$ cat config.mk
export PLATFORM = asap7
export DESIGN_NAME = mem_ref_datapath
export DESIGN_NICKNAME = d
export VERILOG_FILES = /design/src/rtl/mem_ref_datapath.sv
export SDC_FILE = /design/constraint.sdc
export NUM_CORES = 1
export LEC_CHECK = 0
export BUFFER_PORTS_ARGS = -buffer_cell BUFx2_ASAP7_75t_R
export CAP_MARGIN = 5
export CORE_ASPECT_RATIO = 0.9
export CORE_MARGIN = 1.5
export CORE_UTILIZATION = 59
export CORNER = BC
export CTS_BUF_LIST = BUFx16f_ASAP7_75t_R
export DETAILED_ROUTE_END_ITERATION = 10
export PLACE_DENSITY_LB_ADDON = 0.05
export SYNTH_ARGS = -nofsm -noshare
export SYNTH_HDL_FRONTEND = slang
export SYNTH_SLANG_ARGS = --single-unit
$ cat constraint.sdc
# times in ps, capacitances in fF
create_clock -name clk -period 294 [get_ports clk]
set_input_delay 58.8 -clock clk [delete_from_list [all_inputs] [get_ports clk]]
set_output_delay 58.8 -clock clk [all_outputs]
set_load 2 [all_outputs]
$ cat src/rtl/mem_ref_datapath.sv
// mem_ref_datapath: Mano memory-reference datapath with request/ack handshake; define MEM_TIMEOUT_EN to abort stuck accesses.
module mem_ref_datapath #(
  parameter int DW = 16,
  parameter int AW = 12,
  parameter int TIMEOUT_CYCLES = 64
) (
  input  logic          clk,
  input  logic          reset,
  input  logic          ctrl_valid,
  input  logic [16:0]   ctrl,
  output logic          stall,
  output logic [2:0]    opcode,
  output logic          ind,
  output logic          mem_req,
  output logic          mem_we,
  output logic [AW-1:0] mem_addr,
  output logic [DW-1:0] mem_wdata,
  input  logic [DW-1:0] mem_rdata,
  input  logic          mem_ack,
  output logic [DW-1:0] ac_out,
  output logic [AW-1:0] pc_out,
  output logic          e_out,
  output logic          err
);
  typedef enum logic {IDLE, MEM_WAIT} state_t;
  state_t state, state_n;
  logic [14:0] ctrl_q, w;
  logic [AW-1:0] ar, pc, ar_n, pc_n;
  logic [DW-1:0] ir, dr, ac, ir_n, dr_n, ac_n;
  logic [DW:0] sum;
  logic e, e_n, idle, illegal, is_mem, ok, start, commit, timeout;
  logic unused_bits;
  function automatic logic multi(input logic [3:0] v);
    return (v & (v - 4'd1)) != 4'd0;
  endfunction
  assign illegal = multi(ctrl[8:5]) | multi({1'b0, ctrl[2:0]}) | (ctrl[3] & ctrl[4])
                 | multi(ctrl[12:9]) | (ctrl[6] & ctrl[13]);
  assign is_mem = |ctrl[8:5];
  assign idle = state == IDLE;
  assign ok = ctrl_valid & !illegal;
  assign unused_bits = ^{ctrl[16:15], w[8:7]};
`ifdef MEM_TIMEOUT_EN
  localparam int CW = $clog2(TIMEOUT_CYCLES + 1);
  logic [CW-1:0] cnt;
  assign timeout = !idle && !mem_ack && cnt == CW'(TIMEOUT_CYCLES - 1);
  always_ff @(posedge clk or posedge reset)
    if (reset) cnt <= '0;
    else cnt <= idle ? '0 : cnt + 1'b1;
`else
  assign timeout = 1'b0;
`endif
  always_comb begin
    w = idle ? ctrl[14:0] : ctrl_q;
    start = idle & ok & is_mem;
    commit = idle ? ok & !is_mem : mem_ack;
    stall = idle ? start : !mem_ack & !timeout;
    state_n = idle ? (start ? MEM_WAIT : IDLE) : (mem_ack | timeout ? IDLE : MEM_WAIT);
  end
  always_comb begin
    sum = {1'b0, ac} + {1'b0, dr};
    ar_n = w[0] ? pc : w[1] ? ir[AW-1:0] : w[2] ? ar + 1'b1 : ar;
    pc_n = w[3] ? ar : w[4] ? pc + 1'b1 : pc;
    ir_n = w[5] ? mem_rdata : ir;
    dr_n = w[6] ? mem_rdata : w[13] ? '0 : dr;
    ac_n = w[9] ? ac & dr : w[10] ? sum[DW-1:0] : w[11] ? dr : w[12] ? '0 : ac;
    e_n = w[10] ? sum[DW] : w[14] ? 1'b0 : e;
  end
  always_ff @(posedge clk or posedge reset)
    if (reset) begin
      state <= IDLE;
      ctrl_q <= '0;
      ar <= '0;
      pc <= '0;
      ir <= '0;
      dr <= '0;
      ac <= '0;
      e <= 1'b0;
      err <= 1'b0;
      mem_req <= 1'b0;
      mem_we <= 1'b0;
      mem_addr <= '0;
      mem_wdata <= '0;
    end else begin
      state <= state_n;
      if (commit) begin
        ar <= ar_n;
        pc <= pc_n;
        ir <= ir_n;
        dr <= dr_n;
        ac <= ac_n;
        e <= e_n;
      end
      if ((idle & ctrl_valid & illegal) | timeout) err <= 1'b1;
      if (start) begin
        ctrl_q <= ctrl[14:0];
        mem_req <= 1'b1;
        mem_addr <= ar;
        mem_we <= ctrl[7] | ctrl[8];
        mem_wdata <= ctrl[8] ? {{(DW-AW){1'b0}}, pc} : ac;
      end else if (!idle & (mem_ack | timeout)) mem_req <= 1'b0;
    end
  assign opcode = ir[DW-2:DW-4];
  assign ind = ir[DW-1];
  assign ac_out = ac;
  assign pc_out = pc;
  assign e_out = e;
endmodule
$ cat asap7_excerpts/config.mk
# From asap7/config.mk (excerpt)
# The design's config.mk overrides what is set with ?=.
export DONT_USE_CELLS          = *x1p*_ASAP7* *xp*_ASAP7*
export DONT_USE_CELLS          += SDF* ICG*
export IO_PLACER_H             ?= M4
export IO_PLACER_V             ?= M5
export MIN_ROUTING_LAYER       ?= M2
export MIN_CLK_ROUTING_LAYER   ?= M4
export MAX_ROUTING_LAYER       ?= M7
$ cat asap7_excerpts/tech.lef
# From asap7/lef/asap7_tech_1x_201209.lef (excerpt)
LAYER M1
  TYPE ROUTING ;
  DIRECTION VERTICAL ;
  PITCH 0.036 ;
  WIDTH 0.018 ;
END M1
LAYER M2
  TYPE ROUTING ;
  DIRECTION HORIZONTAL ;
  WIDTH 0.018 ;
  PITCH 0.045 0.036 ;
END M2
LAYER M3
  TYPE ROUTING ;
  DIRECTION VERTICAL ;
  PITCH 0.036 ;
  WIDTH 0.018 ;
END M3
LAYER M4
  TYPE ROUTING ;
  DIRECTION HORIZONTAL ;
  PITCH 0.048 ;
  WIDTH 0.024 ;
END M4
LAYER M5
  TYPE ROUTING ;
  DIRECTION VERTICAL ;
  PITCH 0.048 ;
  WIDTH 0.024 ;
END M5
LAYER M6
  TYPE ROUTING ;
  DIRECTION HORIZONTAL ;
  PITCH 0.064 ;
  WIDTH 0.032 ;
END M6
LAYER M7
  TYPE ROUTING ;
  DIRECTION VERTICAL ;
  PITCH 0.064 ;
  WIDTH 0.032 ;
  TYPE ROUTING ;
  DIRECTION VERTICAL ;
END M7
# From asap7/lef/asap7sc7p5t_28_R_1x_220121a.lef (excerpt)
SITE asap7sc7p5t
  CLASS CORE ;
  SIZE 0.054 BY 0.270 ;
END asap7sc7p5t
$ cat asap7_excerpts/setRC.tcl
# From asap7/setRC.tcl (excerpt)
# Resistance in kohm and capacitance in fF, per um of wire. Final timing uses extracted values instead.
set_layer_rc -layer M2 -resistance 4.62311E-02 -capacitance 1.84542E-01
set_layer_rc -layer M3 -resistance 3.63251E-02 -capacitance 1.53955E-01
set_layer_rc -layer M4 -resistance 2.03083E-02 -capacitance 1.89434E-01
set_layer_rc -layer M5 -resistance 1.93005E-02 -capacitance 1.71593E-01
set_layer_rc -layer M6 -resistance 1.18619E-02 -capacitance 1.76146E-01
set_layer_rc -layer M7 -resistance 1.25311E-02 -capacitance 1.47030E-01
set_wire_rc -signal -resistance 3.23151E-02 -capacitance 1.73323E-01
set_wire_rc -clock -resistance 5.13971E-02 -capacitance 1.44549E-01
$ cat asap7_excerpts/cells.lib
/* Parts of the Liberty data used for synthesis and timing (excerpt, values as in the source).
   Cells: for some kinds of gate, the type with the most total area after synthesis (run 1). It also
   covers part of the worst setup path after synthesis (run 1). Some of that path's arcs have their
   delay table, with only the index points near the path's slews and loads. Of an arc's conditions,
   only those that set its delay on the path are kept. The other tables are samples, cut to their
   first index points. All files have the units and conditions of the first. Everything else is left
   out. */
/* asap7/lib/NLDM/asap7sc7p5t_AO_RVT_FF_nldm_211120.lib.gz */
library (asap7sc7p5t_AO_RVT_FF_nldm_211120) {
  delay_model : table_lookup;
  capacitive_load_unit (1,ff);
  leakage_power_unit : "1pW";
  time_unit : "1ps";
  voltage_unit : "1V";
  nom_temperature : 0;
  nom_voltage : 0.77;
  operating_conditions (PVT_0P77V_0C) {
    process : 1;
    temperature : 0;
    voltage : 0.77;
  }
  cell (AO21x1_ASAP7_75t_R) {
    area : 0.08748;
    leakage_power () {
      value : 82.0151;
    }
    pin (Y) {
      direction : output;
      function : "(A1 * A2) + (B)";
    }
    pin (A1) {
      direction : input;
      capacitance : 0.620008;
    }
    pin (A2) {
      direction : input;
      capacitance : 0.634173;
    }
    pin (B) {
      direction : input;
      capacitance : 0.634463;
    }
  }
}
/* asap7/lib/NLDM/asap7sc7p5t_INVBUF_RVT_FF_nldm_220122.lib.gz */
library (asap7sc7p5t_INVBUF_RVT_FF_nldm_211120) {
  lu_table_template (delay_template_7x7_x1) {
    variable_1 : input_net_transition;
    variable_2 : total_output_net_capacitance;
  }
  cell (BUFx2_ASAP7_75t_R) {
    area : 0.0729;
    pin (Y) {
      direction : output;
      function : "A";
      timing () {
        related_pin : "A";
        timing_sense : positive_unate;
        timing_type : combinational;
        cell_fall (delay_template_7x7_x1) {
          index_1 ("20, 40, 80");
          index_2 ("5.76, 11.52");
          values ( \
            "24.1683, 31.066", \
            "29.1814, 36.1697", \
            "36.0939, 43.2757" \
          );
        }
      }
    }
    pin (A) {
      direction : input;
      capacitance : 0.577042;
    }
  }
}
/* asap7/lib/NLDM/asap7sc7p5t_OA_RVT_FF_nldm_211120.lib.gz */
library (asap7sc7p5t_OA_RVT_FF_nldm_211120) {
  lu_table_template (delay_template_7x7_x1) {
    variable_1 : input_net_transition;
    variable_2 : total_output_net_capacitance;
  }
  cell (OA211x2_ASAP7_75t_R) {
    area : 0.11664;
    pin (Y) {
      direction : output;
      function : "(A1 * B * C) + (A2 * B * C)";
      timing () {
        related_pin : "C";
        timing_sense : positive_unate;
        timing_type : combinational;
        when : "(A1 * A2 * B)";
        cell_fall (delay_template_7x7_x1) {
          index_1 ("5, 10, 20");
          index_2 ("1.44, 2.88, 5.76");
          values ( \
            "27.1437, 30.0481, 34.6625", \
            "28.6706, 31.5883, 36.2155", \
            "31.9513, 34.8739, 39.486" \
          );
        }
      }
    }
    pin (A1) {
      direction : input;
      capacitance : 0.541166;
    }
    pin (A2) {
      direction : input;
      capacitance : 0.570419;
    }
    pin (B) {
      direction : input;
      capacitance : 0.437017;
    }
    pin (C) {
      direction : input;
      capacitance : 0.447261;
    }
  }
  cell (OA21x2_ASAP7_75t_R) {
    area : 0.10206;
    leakage_power () {
      value : 118.393;
    }
    pin (Y) {
      direction : output;
      function : "(A1 * B) + (A2 * B)";
    }
    pin (A1) {
      direction : input;
      capacitance : 0.618357;
    }
    pin (A2) {
      direction : input;
      capacitance : 0.64849;
    }
    pin (B) {
      direction : input;
      capacitance : 0.636321;
    }
  }
  cell (OAI21x1_ASAP7_75t_R) {
    area : 0.11664;
    pin (Y) {
      direction : output;
      function : "(!A1 * !A2) + (!B)";
      timing () {
        related_pin : "B";
        timing_sense : negative_unate;
        timing_type : combinational;
        when : "(!A1 * A2)";
        cell_rise (delay_template_7x7_x1) {
          index_1 ("20, 40, 80");
          index_2 ("1.44, 2.88");
          values ( \
            "9.28714, 12.1151", \
            "12.2873, 16.1448", \
            "16.3835, 21.5228" \
          );
        }
      }
    }
    pin (A1) {
      direction : input;
      capacitance : 1.23921;
    }
    pin (A2) {
      direction : input;
      capacitance : 1.07892;
    }
    pin (B) {
      direction : input;
      capacitance : 1.37889;
    }
  }
}
/* asap7/lib/NLDM/asap7sc7p5t_SIMPLE_RVT_FF_nldm_211120.lib.gz */
library (asap7sc7p5t_SIMPLE_RVT_FF_nldm_250407) {
  lu_table_template (delay_template_7x7) {
    variable_1 : input_net_transition;
    variable_2 : total_output_net_capacitance;
  }
  cell (NAND2x1_ASAP7_75t_R) {
    area : 0.08748;
    cell_leakage_power : 73.0228;
    leakage_power () {
      value : 73.0228;
    }
    pin (Y) {
      direction : output;
      function : "(!A) + (!B)";
      timing () {
        related_pin : "B";
        timing_sense : negative_unate;
        timing_type : combinational;
        cell_fall (delay_template_7x7) {
          index_1 ("20, 40");
          index_2 ("2.88, 5.76");
          values ( \
            "13.8238, 19.9753", \
            "17.3905, 25.3686" \
          );
        }
      }
    }
    pin (A) {
      direction : input;
      capacitance : 1.07898;
    }
    pin (B) {
      direction : input;
      capacitance : 1.08055;
    }
  }
  cell (NOR2x1_ASAP7_75t_R) {
    area : 0.08748;
    pin (Y) {
      direction : output;
      function : "(!A * !B)";
      timing () {
        related_pin : "B";
        timing_sense : negative_unate;
        timing_type : combinational;
        cell_rise (delay_template_7x7) {
          index_1 ("10, 20");
          index_2 ("1.44, 2.88, 5.76");
          values ( \
            "9.4301, 13.2457, 20.7021", \
            "11.9025, 16.3684, 23.8618" \
          );
        }
      }
    }
    pin (A) {
      direction : input;
      capacitance : 1.08944;
    }
    pin (B) {
      direction : input;
      capacitance : 1.10419;
    }
  }
  cell (OR3x1_ASAP7_75t_R) {
    area : 0.08748;
    pin (Y) {
      direction : output;
      function : "(A) + (B) + (C)";
      timing () {
        related_pin : "A";
        timing_sense : positive_unate;
        timing_type : combinational;
        cell_fall (delay_template_7x7) {
          index_1 ("10, 20");
          index_2 ("1.44, 2.88, 5.76");
          values ( \
            "21.7854, 26.045, 33.4353", \
            "24.6317, 28.8915, 36.2849" \
          );
        }
      }
    }
    pin (A) {
      direction : input;
      capacitance : 0.653695;
    }
    pin (B) {
      direction : input;
      capacitance : 0.613187;
    }
    pin (C) {
      direction : input;
      capacitance : 0.646268;
    }
  }
  cell (OR4x1_ASAP7_75t_R) {
    area : 0.10206;
    pin (Y) {
      direction : output;
      function : "(A) + (B) + (C) + (D)";
      timing () {
        related_pin : "D";
        timing_sense : positive_unate;
        timing_type : combinational;
        cell_fall (delay_template_7x7) {
          index_1 ("5, 10");
          index_2 ("0.72, 1.44");
          values ( \
            "25.4774, 28.3551", \
            "26.2724, 29.148" \
          );
        }
      }
    }
    pin (A) {
      direction : input;
      capacitance : 0.65693;
    }
    pin (B) {
      direction : input;
      capacitance : 0.613645;
    }
    pin (C) {
      direction : input;
      capacitance : 0.612334;
    }
    pin (D) {
      direction : input;
      capacitance : 0.630443;
    }
  }
}
/* asap7/lib/NLDM/asap7sc7p5t_SEQ_RVT_FF_nldm_220123.lib */
library (asap7sc7p5t_SEQ_RVT_FF_nldm_220123) {
  power_lut_template (passive_power_template_7x1) {
    variable_1 : input_transition_time;
  }
  cell (DFFASRHQNx1_ASAP7_75t_R) {
    area : 0.37908;
    leakage_power () {
      value : 190.671;
    }
    pin (QN) {
      direction : output;
      function : "IQN";
    }
    pin (CLK) {
      direction : input;
      capacitance : 0.503152;
      internal_power () {
        when : "(!D * !RESETN * !SETN * !QN)";
        rise_power (passive_power_template_7x1) {
          index_1 ("5, 10");
          values ( \
            "0.3345, 0.32966" \
          );
        }
      }
    }
    pin (D) {
      direction : input;
      capacitance : 0.623429;
    }
    pin (RESETN) {
      direction : input;
      capacitance : 0.802909;
    }
    pin (SETN) {
      direction : input;
      capacitance : 1.16446;
    }
    ff (IQN,IQNN) {
      clear : "!SETN";
      clocked_on : "CLK";
      next_state : "!D";
      preset : "!RESETN";
    }
  }
}
# --- The excerpt's cells in the synthesized netlist (run 1) ---
synth_cells_by_type:
  columns: ["cell", "count", "total_area_um2"]
  rows:
  - ["DFFASRHQNx1", 118, 44.731]
  - ["OA21x2", 81, 8.267]
  - ["NAND2x1", 76, 6.648]
  - ["AO21x1", 59, 5.161]
  - ["OA211x2", 31, 3.616]
  - ["BUFx2", 42, 3.062]
  - ["OAI21x1", 24, 2.799]
  - ["NOR2x1", 29, 2.537]
  - ["OR3x1", 29, 2.537]
  - ["OR4x1", 9, 0.919]
  - ["types not in the excerpt (32)", 299, 29.583]
  - ["total", 797, 109.860]

# --- Cell delays on the worst setup path before layout (run 1) ---
# No wires, ideal clock.
synth_path_start:
  path_type: "input to output"
  input_arrival_ps: 58.8
synth_arcs:
  columns: ["cell", "arc", "edge_in_out", "input_transition_ps", "output_load_fF", "arc_delay_ps", "out_arrival_ps"]
  rows:
  - ["OR4x1", "D to Y", "fall to fall", 0.0, 0.44, 23.6, 82.4]
  - ["OA211x2", "C to Y", "fall to fall", 8.5, 2.28, 29.9, 112.3]
  - ["OR3x1", "A to Y", "fall to fall", 13.4, 1.79, 23.8, 136.0]
  - ["NOR2x1", "B to Y", "fall to rise", 13.8, 2.93, 14.5, 150.6]
  - ["NAND2x1", "B to Y", "rise to fall", 21.3, 4.25, 17.0, 167.6]
  - ["BUFx2", "A to Y", "fall to fall", 24.1, 9.42, 29.6, 197.2]
  - ["OAI21x1", "B to Y", "fall to rise", 26.3, 2.62, 12.8, 210.0]
synth_capture:
  arrival_time_ps: 210.0
  required_ps: 235.2
  setup_slack_ps: 25.2

==> reports/metrics.cfg, run 1 <==
[clock_tree]
insertion_delay_ps = 47
ctsHoldBuffers = 0
cts_buffers = 17
clk_pin_slew_ps = 9
htree_levels = 4
cts_tree = done
clkSinkCount = 118
cts_buffer_depth = 2
clock-root-buffer = BUFx16f
cts-resized-gates = 0
postCtsSetupRepairBufs = 0

[logic_synthesis]
ys_warn_count = 1
syn-cell-area_um2 = 110
yosysSeqAreaShare_pct = 40.7
synth_cell_types = 42
syn_area_per_cell_um2 = 0.138
synth-seq-cells = 118
synth_cells = 797
ys_async_sr_fraction_pct = 100
synthFlopType = DFFASRHQNx1

[floorplanning]
start_util_pct = 60.3
row_count = 47
fp.dieW_um = 17.4
dieHeight_um = 15.9
io_pins = 102
core_um2 = 182
dieArea_um2 = 277

[finish]
final_nets = 1042
fin_cells = 1111
fin_util_pct = 71.2
areaGrowthSynthToFinish_pct = 18.2
antenna_cells = 0
drive_gt1_share_pct = 35.6

[timing]
hold_ws_ps = 20.3
final_max_slew_viol_count = 0
fin_crit_ps = 277
fin_ws_ps = 17.5
setup_viol = 0
hold_violations = 0
setup_tns_ps = 0
fmax_ghz = 3.62
slew_headroom_pct = 64.9
tightest_slew_ps = 112
fin_skew_ps = 5.96
rsz0062_at_grt = no
period_share_pct = 94.1

[placed_design]
io_buffers = 99
dp.cells = 1079
pre_cts_ws_ps = 6.70
finalWeightedCongestion = 0.578
hpwlAfterDp_mm = 1.92

[worst_hold_path]
hp-class = input port to flop
whs_path_depth = 2

[power_and_ir_drop]
power.density_mw_per_mm2 = 23200
p_leak_nw = 70.2
ir_drop_v = 0.0104

[setup_path]
cp-end-kind = output pin
rr_endpoint = ac_out[8]
critPathLaunch = ctrl[8]
path_class = input port to output pin
crit_fanout = 6
r2r-start = ac_out[1]
critPathCapture = stall
required_ps = 235
r2r_setup_slack_ps = 19
critPathLaunchType = input port
r2r_cells = 9
cp.arrival_ps = 218

[global_routing]
grt_remaining_overflow = 0
grt_use_total_pct = 11.3
grt_pass1_vias = 7786
grt_max_degree = 43
grt_pass1_wl_mm = 4.01

[route]
routed_via_density = 7.68
routedWlPerCell_um = 2.31
drt_iter0_drc = 174
drc = 0
vias = 8531
ant_nets = 0
totalWireLength_mm = 2.56
drt_first_pass_iters = 4

[flow_run]
cap_viol_max_count = 0

[outcome]
outcome = completed

-- cell families (layout without fill, tap and decap cells) --
kind of cell,Yosys count,count (layout),synth area share [%]
DFF,118,118,40.7
buffers and inverters,151,254,7.82
and+or+nand+nor,202,202,16.7
other,1,118,0.0398
xor gates and xnor gates,29,29,4.25
adders and majority gates,15,15,1.86
AOI/OAI and AO/OA,281,281,28.6
-- flip-flops by register name, indices dropped and copies added (netlist names) --
signal / cells
ac_out: 16
ar: 12
ctrl_q: 13
dr: 16
e_out: 1
err: 1
ir: 16
mem_addr: 12
mem_req: 1
mem_wdata: 16
mem_we: 1
pc_out: 12
state: 1
-- cells in the mapped netlist, types with 6 or more instances --
| cell type | count | share of area (%) |
|---|---|---|
| DFFASRHQNx1 | 118 | 41 |
| INVx1 | 94 | 3.7 |
| OA21x2 | 81 | 7.5 |
| NAND2x1 | 76 | 6.1 |
| AO21x1 | 59 | 4.7 |
| BUFx2 | 42 | 2.8 |
| OA211x2 | 31 | 3.3 |
| NOR2x1 | 29 | 2.3 |
| OR3x1 | 29 | 2.3 |
| AO32x1 | 24 | 2.5 |
| OAI21x1 | 24 | 2.5 |
| AOI21x1 | 21 | 2.2 |
| OR2x2 | 17 | 1.4 |
| XOR2x2 | 16 | 2.3 |
| AND2x2 | 15 | 1.2 |
| AND3x1 | 14 | 1.1 |
| MAJx2 | 14 | 1.7 |
| XNOR2x2 | 12 | 1.8 |
| BUFx3 | 11 | 0.88 |
| AO22x1 | 9 | 1.1 |
| OR4x1 | 9 | 0.84 |
| AO221x1 | 7 | 0.93 |
| OA22x2 | 6 | 0.80 |
-- layout by cell type (no fill, tap or decap), types with 9 or more instances in the layout --
master	Yosys	routed
DFFASRHQNx1	118	118
MAJx2	14	14
OR4x1	9	9
BUFx3	11	24
AO32x1	24	24
INVx1	94	93
OR3x1	29	29
OA211x2	31	31
BUFx16f	0	17
AO22x1	9	9
AND3x1	14	14
AO21x1	59	59
OAI21x1	24	24
OA21x2	81	81
XOR2x2	16	16
TIEHIx1	1	118
AOI21x1	21	21
NAND2x1	76	76
NOR2x1	29	29
XNOR2x2	12	12
OR2x2	17	17
AND2x2	15	15
BUFx2	42	99
-- through the flow --
| stage | instance area [µm²] | total power [mW] |
|---|---|---|
| after floorplan | 115 | 1.91 |
| after CTS | 130 | 3.01 |
| after global routing | 130 | 3.09 |
| after global placement | 123 | 2.12 |
| final | 130 | 3.01 |
| after detailed placement | 123 | 2.14 |
-- routing by layer --
metal	part of all wire (%)	vias up	GRT usage (%)	wire, µm
M5	2.2	0	2.14	56
M4	15	76	3.69	380
M6	0	0	0	0
M7	0	-	0	0
M1	-	3055	-	-
M3	49	751	22.9	1250
M2	34	4649	26.1	875
-- worst min path at each step --
stage | slack [ps] | end | from
global route | 19 | state | mem_ack
global placement | 37 | err | err
CTS | 18 | state | mem_ack
finish | 20 | state | mem_ack
detailed placement | 38 | err | err
floorplan | 36 | err | err
-- worst max-delay path, cell delays in order --
cell and delay, ps:
BUFx2 16, OR4x1 27, OA211x2 31, OR3x1 25, NOR2x1 16, NAND2x1 15, OAI21x1 9, BUFx2 19
-- area by class of cell --
class,instances,area (µm²)
Clock buffer,17,5.45
Tie cell,118,5.16
Inverter,95,4.20
Fill cell,918,52.5
Tap cell,94,2.74
Sequential cell,118,44.7
Timing Repair Buffer,127,9.90
Multi-Input combinational cell,527,56.5
Clock inverter,15,1.14
-- where the power goes --
part           internal (mW)  switching [mW]
Combinational          0.603           0.550
Sequential             0.790           0.193
Clock                  0.550           0.321
Power figures use the tool's default switching activity.
==> run 2: changes to the inputs <==
- CORE_UTILIZATION: 59 -> 50
==> run 2 against run 1 <==
Critical path depth fell by 1. Die area rose by 15%. Routed wire length fell by 1.1%. Sequential power fell by 0.7%. Critical endpoint is now ac_out[11]. Largest cell class unchanged. Largest power group unchanged.
==> reports/metrics.cfg, run 2 (synthesis results as in run 1) <==
[flow_run]
cap_viol_max_count = 0

[placed_design]
finalWeightedCongestion = 0.566
io_buffers = 99
hpwlAfterDp_mm = 1.91
pre_cts_ws_ps = 12.5

[power_and_ir_drop]
clkPwrFrac_pct = 29.5
power.density_mw_per_mm2 = 23100
ir_drop_v = 0.00889
power_frac_comb_pct = 38.3
switching_power_mw = 1.07
pwr-share-seq_pct = 32.2
p_int_mw = 1.96
switching_share_pct = 35.3
p_leak_nw = 71.5

[setup_path]
r2r-start = state
required_ps = 326
rr_endpoint = ac_out[11]
cp.arrival_ps = 306
path_class = flop to flop
cp-end-kind = flop
r2r_setup_slack_ps = 21
critPathLaunchType = flop
r2r_cells = 7
crit_fanout = 16

[global_routing]
grt_pass1_vias = 7456
grt_use_total_pct = 9.71
grt_remaining_overflow = 0
grt_pass1_wl_mm = 3.93
grt_max_degree = 43

[timing]
setup_tns_ps = 0
rsz0062_at_grt = no
final_max_slew_viol_count = 0
fmax_ghz = 3.66
fin_ws_ps = 20.7
hold_violations = 0
fin_crit_ps = 273
fin_skew_ps = 11.9
setup_viol = 0
period_share_pct = 93.0
slew_headroom_pct = 61.7
tightest_slew_ps = 123

[worst_hold_path]
min_from = mem_ack
hp-class = input port to flop
whs_path_depth = 2
whs_endpoint = state

[clock_tree]
cts-resized-gates = 0
cts_tree = done
clk_pin_slew_ps = 11
ctsHoldBuffers = 0
clkSinkCount = 118
htree_levels = 4
postCtsSetupRepairBufs = 0
cts_buffers = 17
insertion_delay_ps = 53
clock-root-buffer = BUFx16f
cts_buffer_depth = 2

[route]
ant_nets = 0
routed_via_density = 7.41
totalWireLength_mm = 2.54
vias = 8364
drc = 0
drt_iter0_drc = 212
routedWlPerCell_um = 2.25
drt_first_pass_iters = 4

[outcome]
outcome = completed

[floorplanning]
core_um2 = 215
row_count = 51
start_util_pct = 51.1
dieHeight_um = 17.1
dieArea_um2 = 318
fp.dieW_um = 18.6
io_pins = 102

[finish]
drive_gt1_share_pct = 36.2
antenna_cells = 0
final_cell_mix = DFFASRHQNx1 (118), TIEHIx1 (118), BUFx2 (99), INVx1 (93), OA21x2 (81)
final_nets = 1051
areaGrowthSynthToFinish_pct = 19.4

==> run 2: area by class of cell <==
class                      count  area, µm²
clock buffer                  17       5.45
fill                        1249       83.8
sequential                   118       44.7
timing repair buffer         136       10.8
tie                          118       5.16
inverter                      95       4.20
clock inverter                15       1.30
multi-input combinational    527       56.5
tap                          102       2.97
==> run 2: through the flow <==
stage               hold slack, ps  cell area, µm²  cells  util [%]  power [mW]
floorplan                     35.9             115    914         -        1.91
global placement              37.9             124   1096      57.9        2.14
detailed placement            38.4             124   1096      57.9        2.15
CTS                           17.1             131   1128      61.0        3.04
global route                  11.9             131   1128      61.0        3.13
finish                        14.3             131   1128      61.0        3.03
==> run 2: critical path, stage by stage, from the launching register on <==
cell,delay [ps]
DFFASRHQNx1,57
INVx3,28
NAND2x1,24
NAND2x1,41
BUFx3,28
AND2x2,22
AND5x1,31
OR3x1,13
==> run 2: power by group through the flow <==
stage / Clock (mW) / Combinational (mW) / Sequential, mW
5_1_grt: 0.923 / 1.21 / 0.987
4_1_cts: 0.897 / 1.17 / 0.977
6_report: 0.893 / 1.16 / 0.976
2_1_floorplan: 0 / 0.974 / 0.940
3_3_place_gp: 0 / 1.16 / 0.985
3_5_place_dp: 0 / 1.16 / 0.985
==> run 2: how the worst max path moves through the flow <==
stage	startpoint	endpoint	slack (ps)	depth (start not counted)
after floorplan	reset	ac_out[0]	17	1
after global placement	ctrl[6]	pc_out[0]	15	8
after detailed placement	ctrl[6]	pc_out[0]	13	8
after CTS	ctrl[8]	stall	20	8
after global routing	state	ac_out[11]	13	7
final	state	ac_out[11]	21	7
==> run 2: per-layer routing <==
metal  share of wire [%]  vias to the layer above  GRT usage, %  routed length [µm]
M7                     0                        -             0                   0
M2                    40                     4693          24.2                1010
M6                     0                        0             0                   0
M4                    12                       55          2.95                 294
M1                     -                     3073             -                   -
M3                    47                      541          18.6                1190
M5                   1.8                        2          1.83                  45
==> run 3: changes to the inputs <==
- CAP_MARGIN: 5 -> default
- CORE_ASPECT_RATIO: 0.9 -> 1.5
- clock period: 294 -> 300 ps (I/O delays scaled with it)
==> run 3 against run 2 <==
Cell count is 2.3% higher. Clock power down 7.1%. Combinational power barely moved. Power down 3.4%. Sequential share of layout area barely moved. Cell area hardly changed. Die area increased by 0.53%. Setup slack worse by 0.73 ps. Sequential cell count unchanged. Largest cell class unchanged.
==> reports/metrics.cfg, run 3 (synthesis results as in run 1) <==
[outcome]
outcome = completed

[timing]
tightest_slew_ps = 156
final_max_slew_viol_count = 0
fmax_ghz = 3.57
rsz0062_at_grt = no
hold_violations = 0
setup_tns_ps = 0
slew_headroom_pct = 51.2
period_share_pct = 93.4
fin_crit_ps = 280
setup_viol = 0
fin_skew_ps = 6.44

[clock_tree]
cts_tree = done
clk_pin_slew_ps = 8
insertion_delay_ps = 49
clock-root-buffer = BUFx16f
cts_buffer_depth = 2
cts_buffers = 17
htree_levels = 4
clkSinkCount = 118
cts-resized-gates = 0
ctsHoldBuffers = 0
postCtsSetupRepairBufs = 0

[power_and_ir_drop]
ir_drop_v = 0.00637
clkPwrFrac_pct = 28.4
switching_power_mw = 1.02
power.density_mw_per_mm2 = 22300
total_power_mw = 2.92
p_int_mw = 1.90
switching_share_pct = 34.9
power_frac_comb_pct = 38.8
p_leak_nw = 70.4
pwr-share-seq_pct = 32.8

[floorplanning]
io_pins = 102
dieHeight_um = 21.2
core_um2 = 215
row_count = 66
dieArea_um2 = 319
start_util_pct = 51.2
fp.dieW_um = 15.1

[setup_path]
critPathTopFamily = simple AND/OR/NAND/NOR gates
critPathLaunchType = input port
worst-path-buf-inv = 2
cp-end-kind = output pin
slowest_delay_ps = 31
cp.arrival_ps = 220
worst_path_most_repeated_cell = BUFx2
path_cells = BUFx2 > OR4x1 > OA211x2 > OR3x1 > NOR2x1 > NAND2x1 > OAI21x1 > BUFx2
critPathSlowestCell = OA211x2
path_class = input port to output pin
crit_fanout = 9
required_ps = 240

[flow_run]
cap_viol_max_count = 0

[finish]
nFillCells = 1224
final_nets = 1048
areaGrowthSynthToFinish_pct = 19.3
final_cell_mix = DFFASRHQNx1 (118), TIEHIx1 (118), BUFx2 (99), INVx1 (95), OA21x2 (81)
fin_util_pct = 61.1
drive_gt1_share_pct = 35.7
antenna_cells = 0

[route]
ant_nets = 0
routedWlPerCell_um = 2.29
totalWireLength_mm = 2.65
routed_via_density = 7.21
vias = 8317
drc = 0
drt_iter0_drc = 182
drt_first_pass_iters = 3

[placed_design]
finalWeightedCongestion = 0.525
io_buffers = 99
hpwlAfterDp_mm = 1.99

[global_routing]
grt_remaining_overflow = 0
grt_pass1_wl_mm = 4.12
grt_pass1_vias = 7641
grt_use_total_pct = 10.1
grt_max_degree = 84

[worst_hold_path]
hp-class = input port to flop

-- run 3: changes by cell type in the layout (fill, tap and decap cells not counted), sizes merged --
cell,before,now
BUF,153,150
INV,110,109
-- run 3: per-layer routing --
layer  share of wire [%]  routed length, µm  GRT usage (%)
M7                     0                  0              0
M6                     0                  0              0
M5                   2.7                 72           2.49
M4                   8.8                232           2.78
M3                    55               1470           22.8
M2                    33                875           20.5
-- run 3: path summary, 6_finish.rpt --
| check | start | end | slack (ps) | cells past startpoint |
|---|---|---|---|---|
| worst max-delay path | ctrl[8] | stall | 20 | 8 |
| worst min-delay path | mem_ack | state | 23 | 2 |
| worst max register to register | dr[1] | ac_out[8] | 23 | 9 |
| worst min register to register | mem_wdata[13] | mem_wdata[13] | 38 | 1 |
| max in group asynchronous | reset | dr[4] | 215 | 3 |
| min in group asynchronous | reset | mem_req | 34 | 3 |
-- run 3: power by group through the flow --
| stage | Combinational, mW | Clock, mW | Sequential (mW) |
|---|---|---|---|
| 6_report | 1.14 | 0.830 | 0.959 |
| 5_1_grt | 1.19 | 0.862 | 0.971 |
| 4_1_cts | 1.14 | 0.836 | 0.958 |
| 3_5_place_dp | 1.14 | 0 | 0.967 |
| 3_3_place_gp | 1.13 | 0 | 0.964 |
| 2_1_floorplan | 0.955 | 0 | 0.921 |
-- run 3: worst reg2reg max path, stage delays in order, from the launching register on --
cell and delay, ps:
DFFASRHQNx1 48, INVx1 18, FAx1 32, MAJx2 29
MAJx2 24, OA21x2 25, OA21x2 24, AND4x1 17
OR5x1 31, AO32x1 22
-- run 3: stage by stage --
step | std cells | cell area, µm² | setup slack, ps | hold slack (ps)
after floorplan | 914 | 115 | 21.4 | 35.9
after global placement | 1123 | 125 | 14.4 | 37.7
after detailed placement | 1123 | 125 | 13.7 | 38.2
after CTS | 1154 | 131 | 20.2 | 20.2
after global routing | 1154 | 131 | 14.2 | 21.8
final | 1154 | 131 | 19.9 | 23.4
-- run 3: layout make-up --
type                    instances  area (µm²)  area share (%)
inverters                      95        4.20            3.20
clock buffers                  17        5.45            4.16
flip-flops and latches        118        44.7            34.1
clock inverters                14       0.889           0.678
repair buffers                133        10.3            7.86
multi-input cells             527        56.5            43.1
tie cells                     118        5.16            3.94
well taps                     132        3.85            2.94
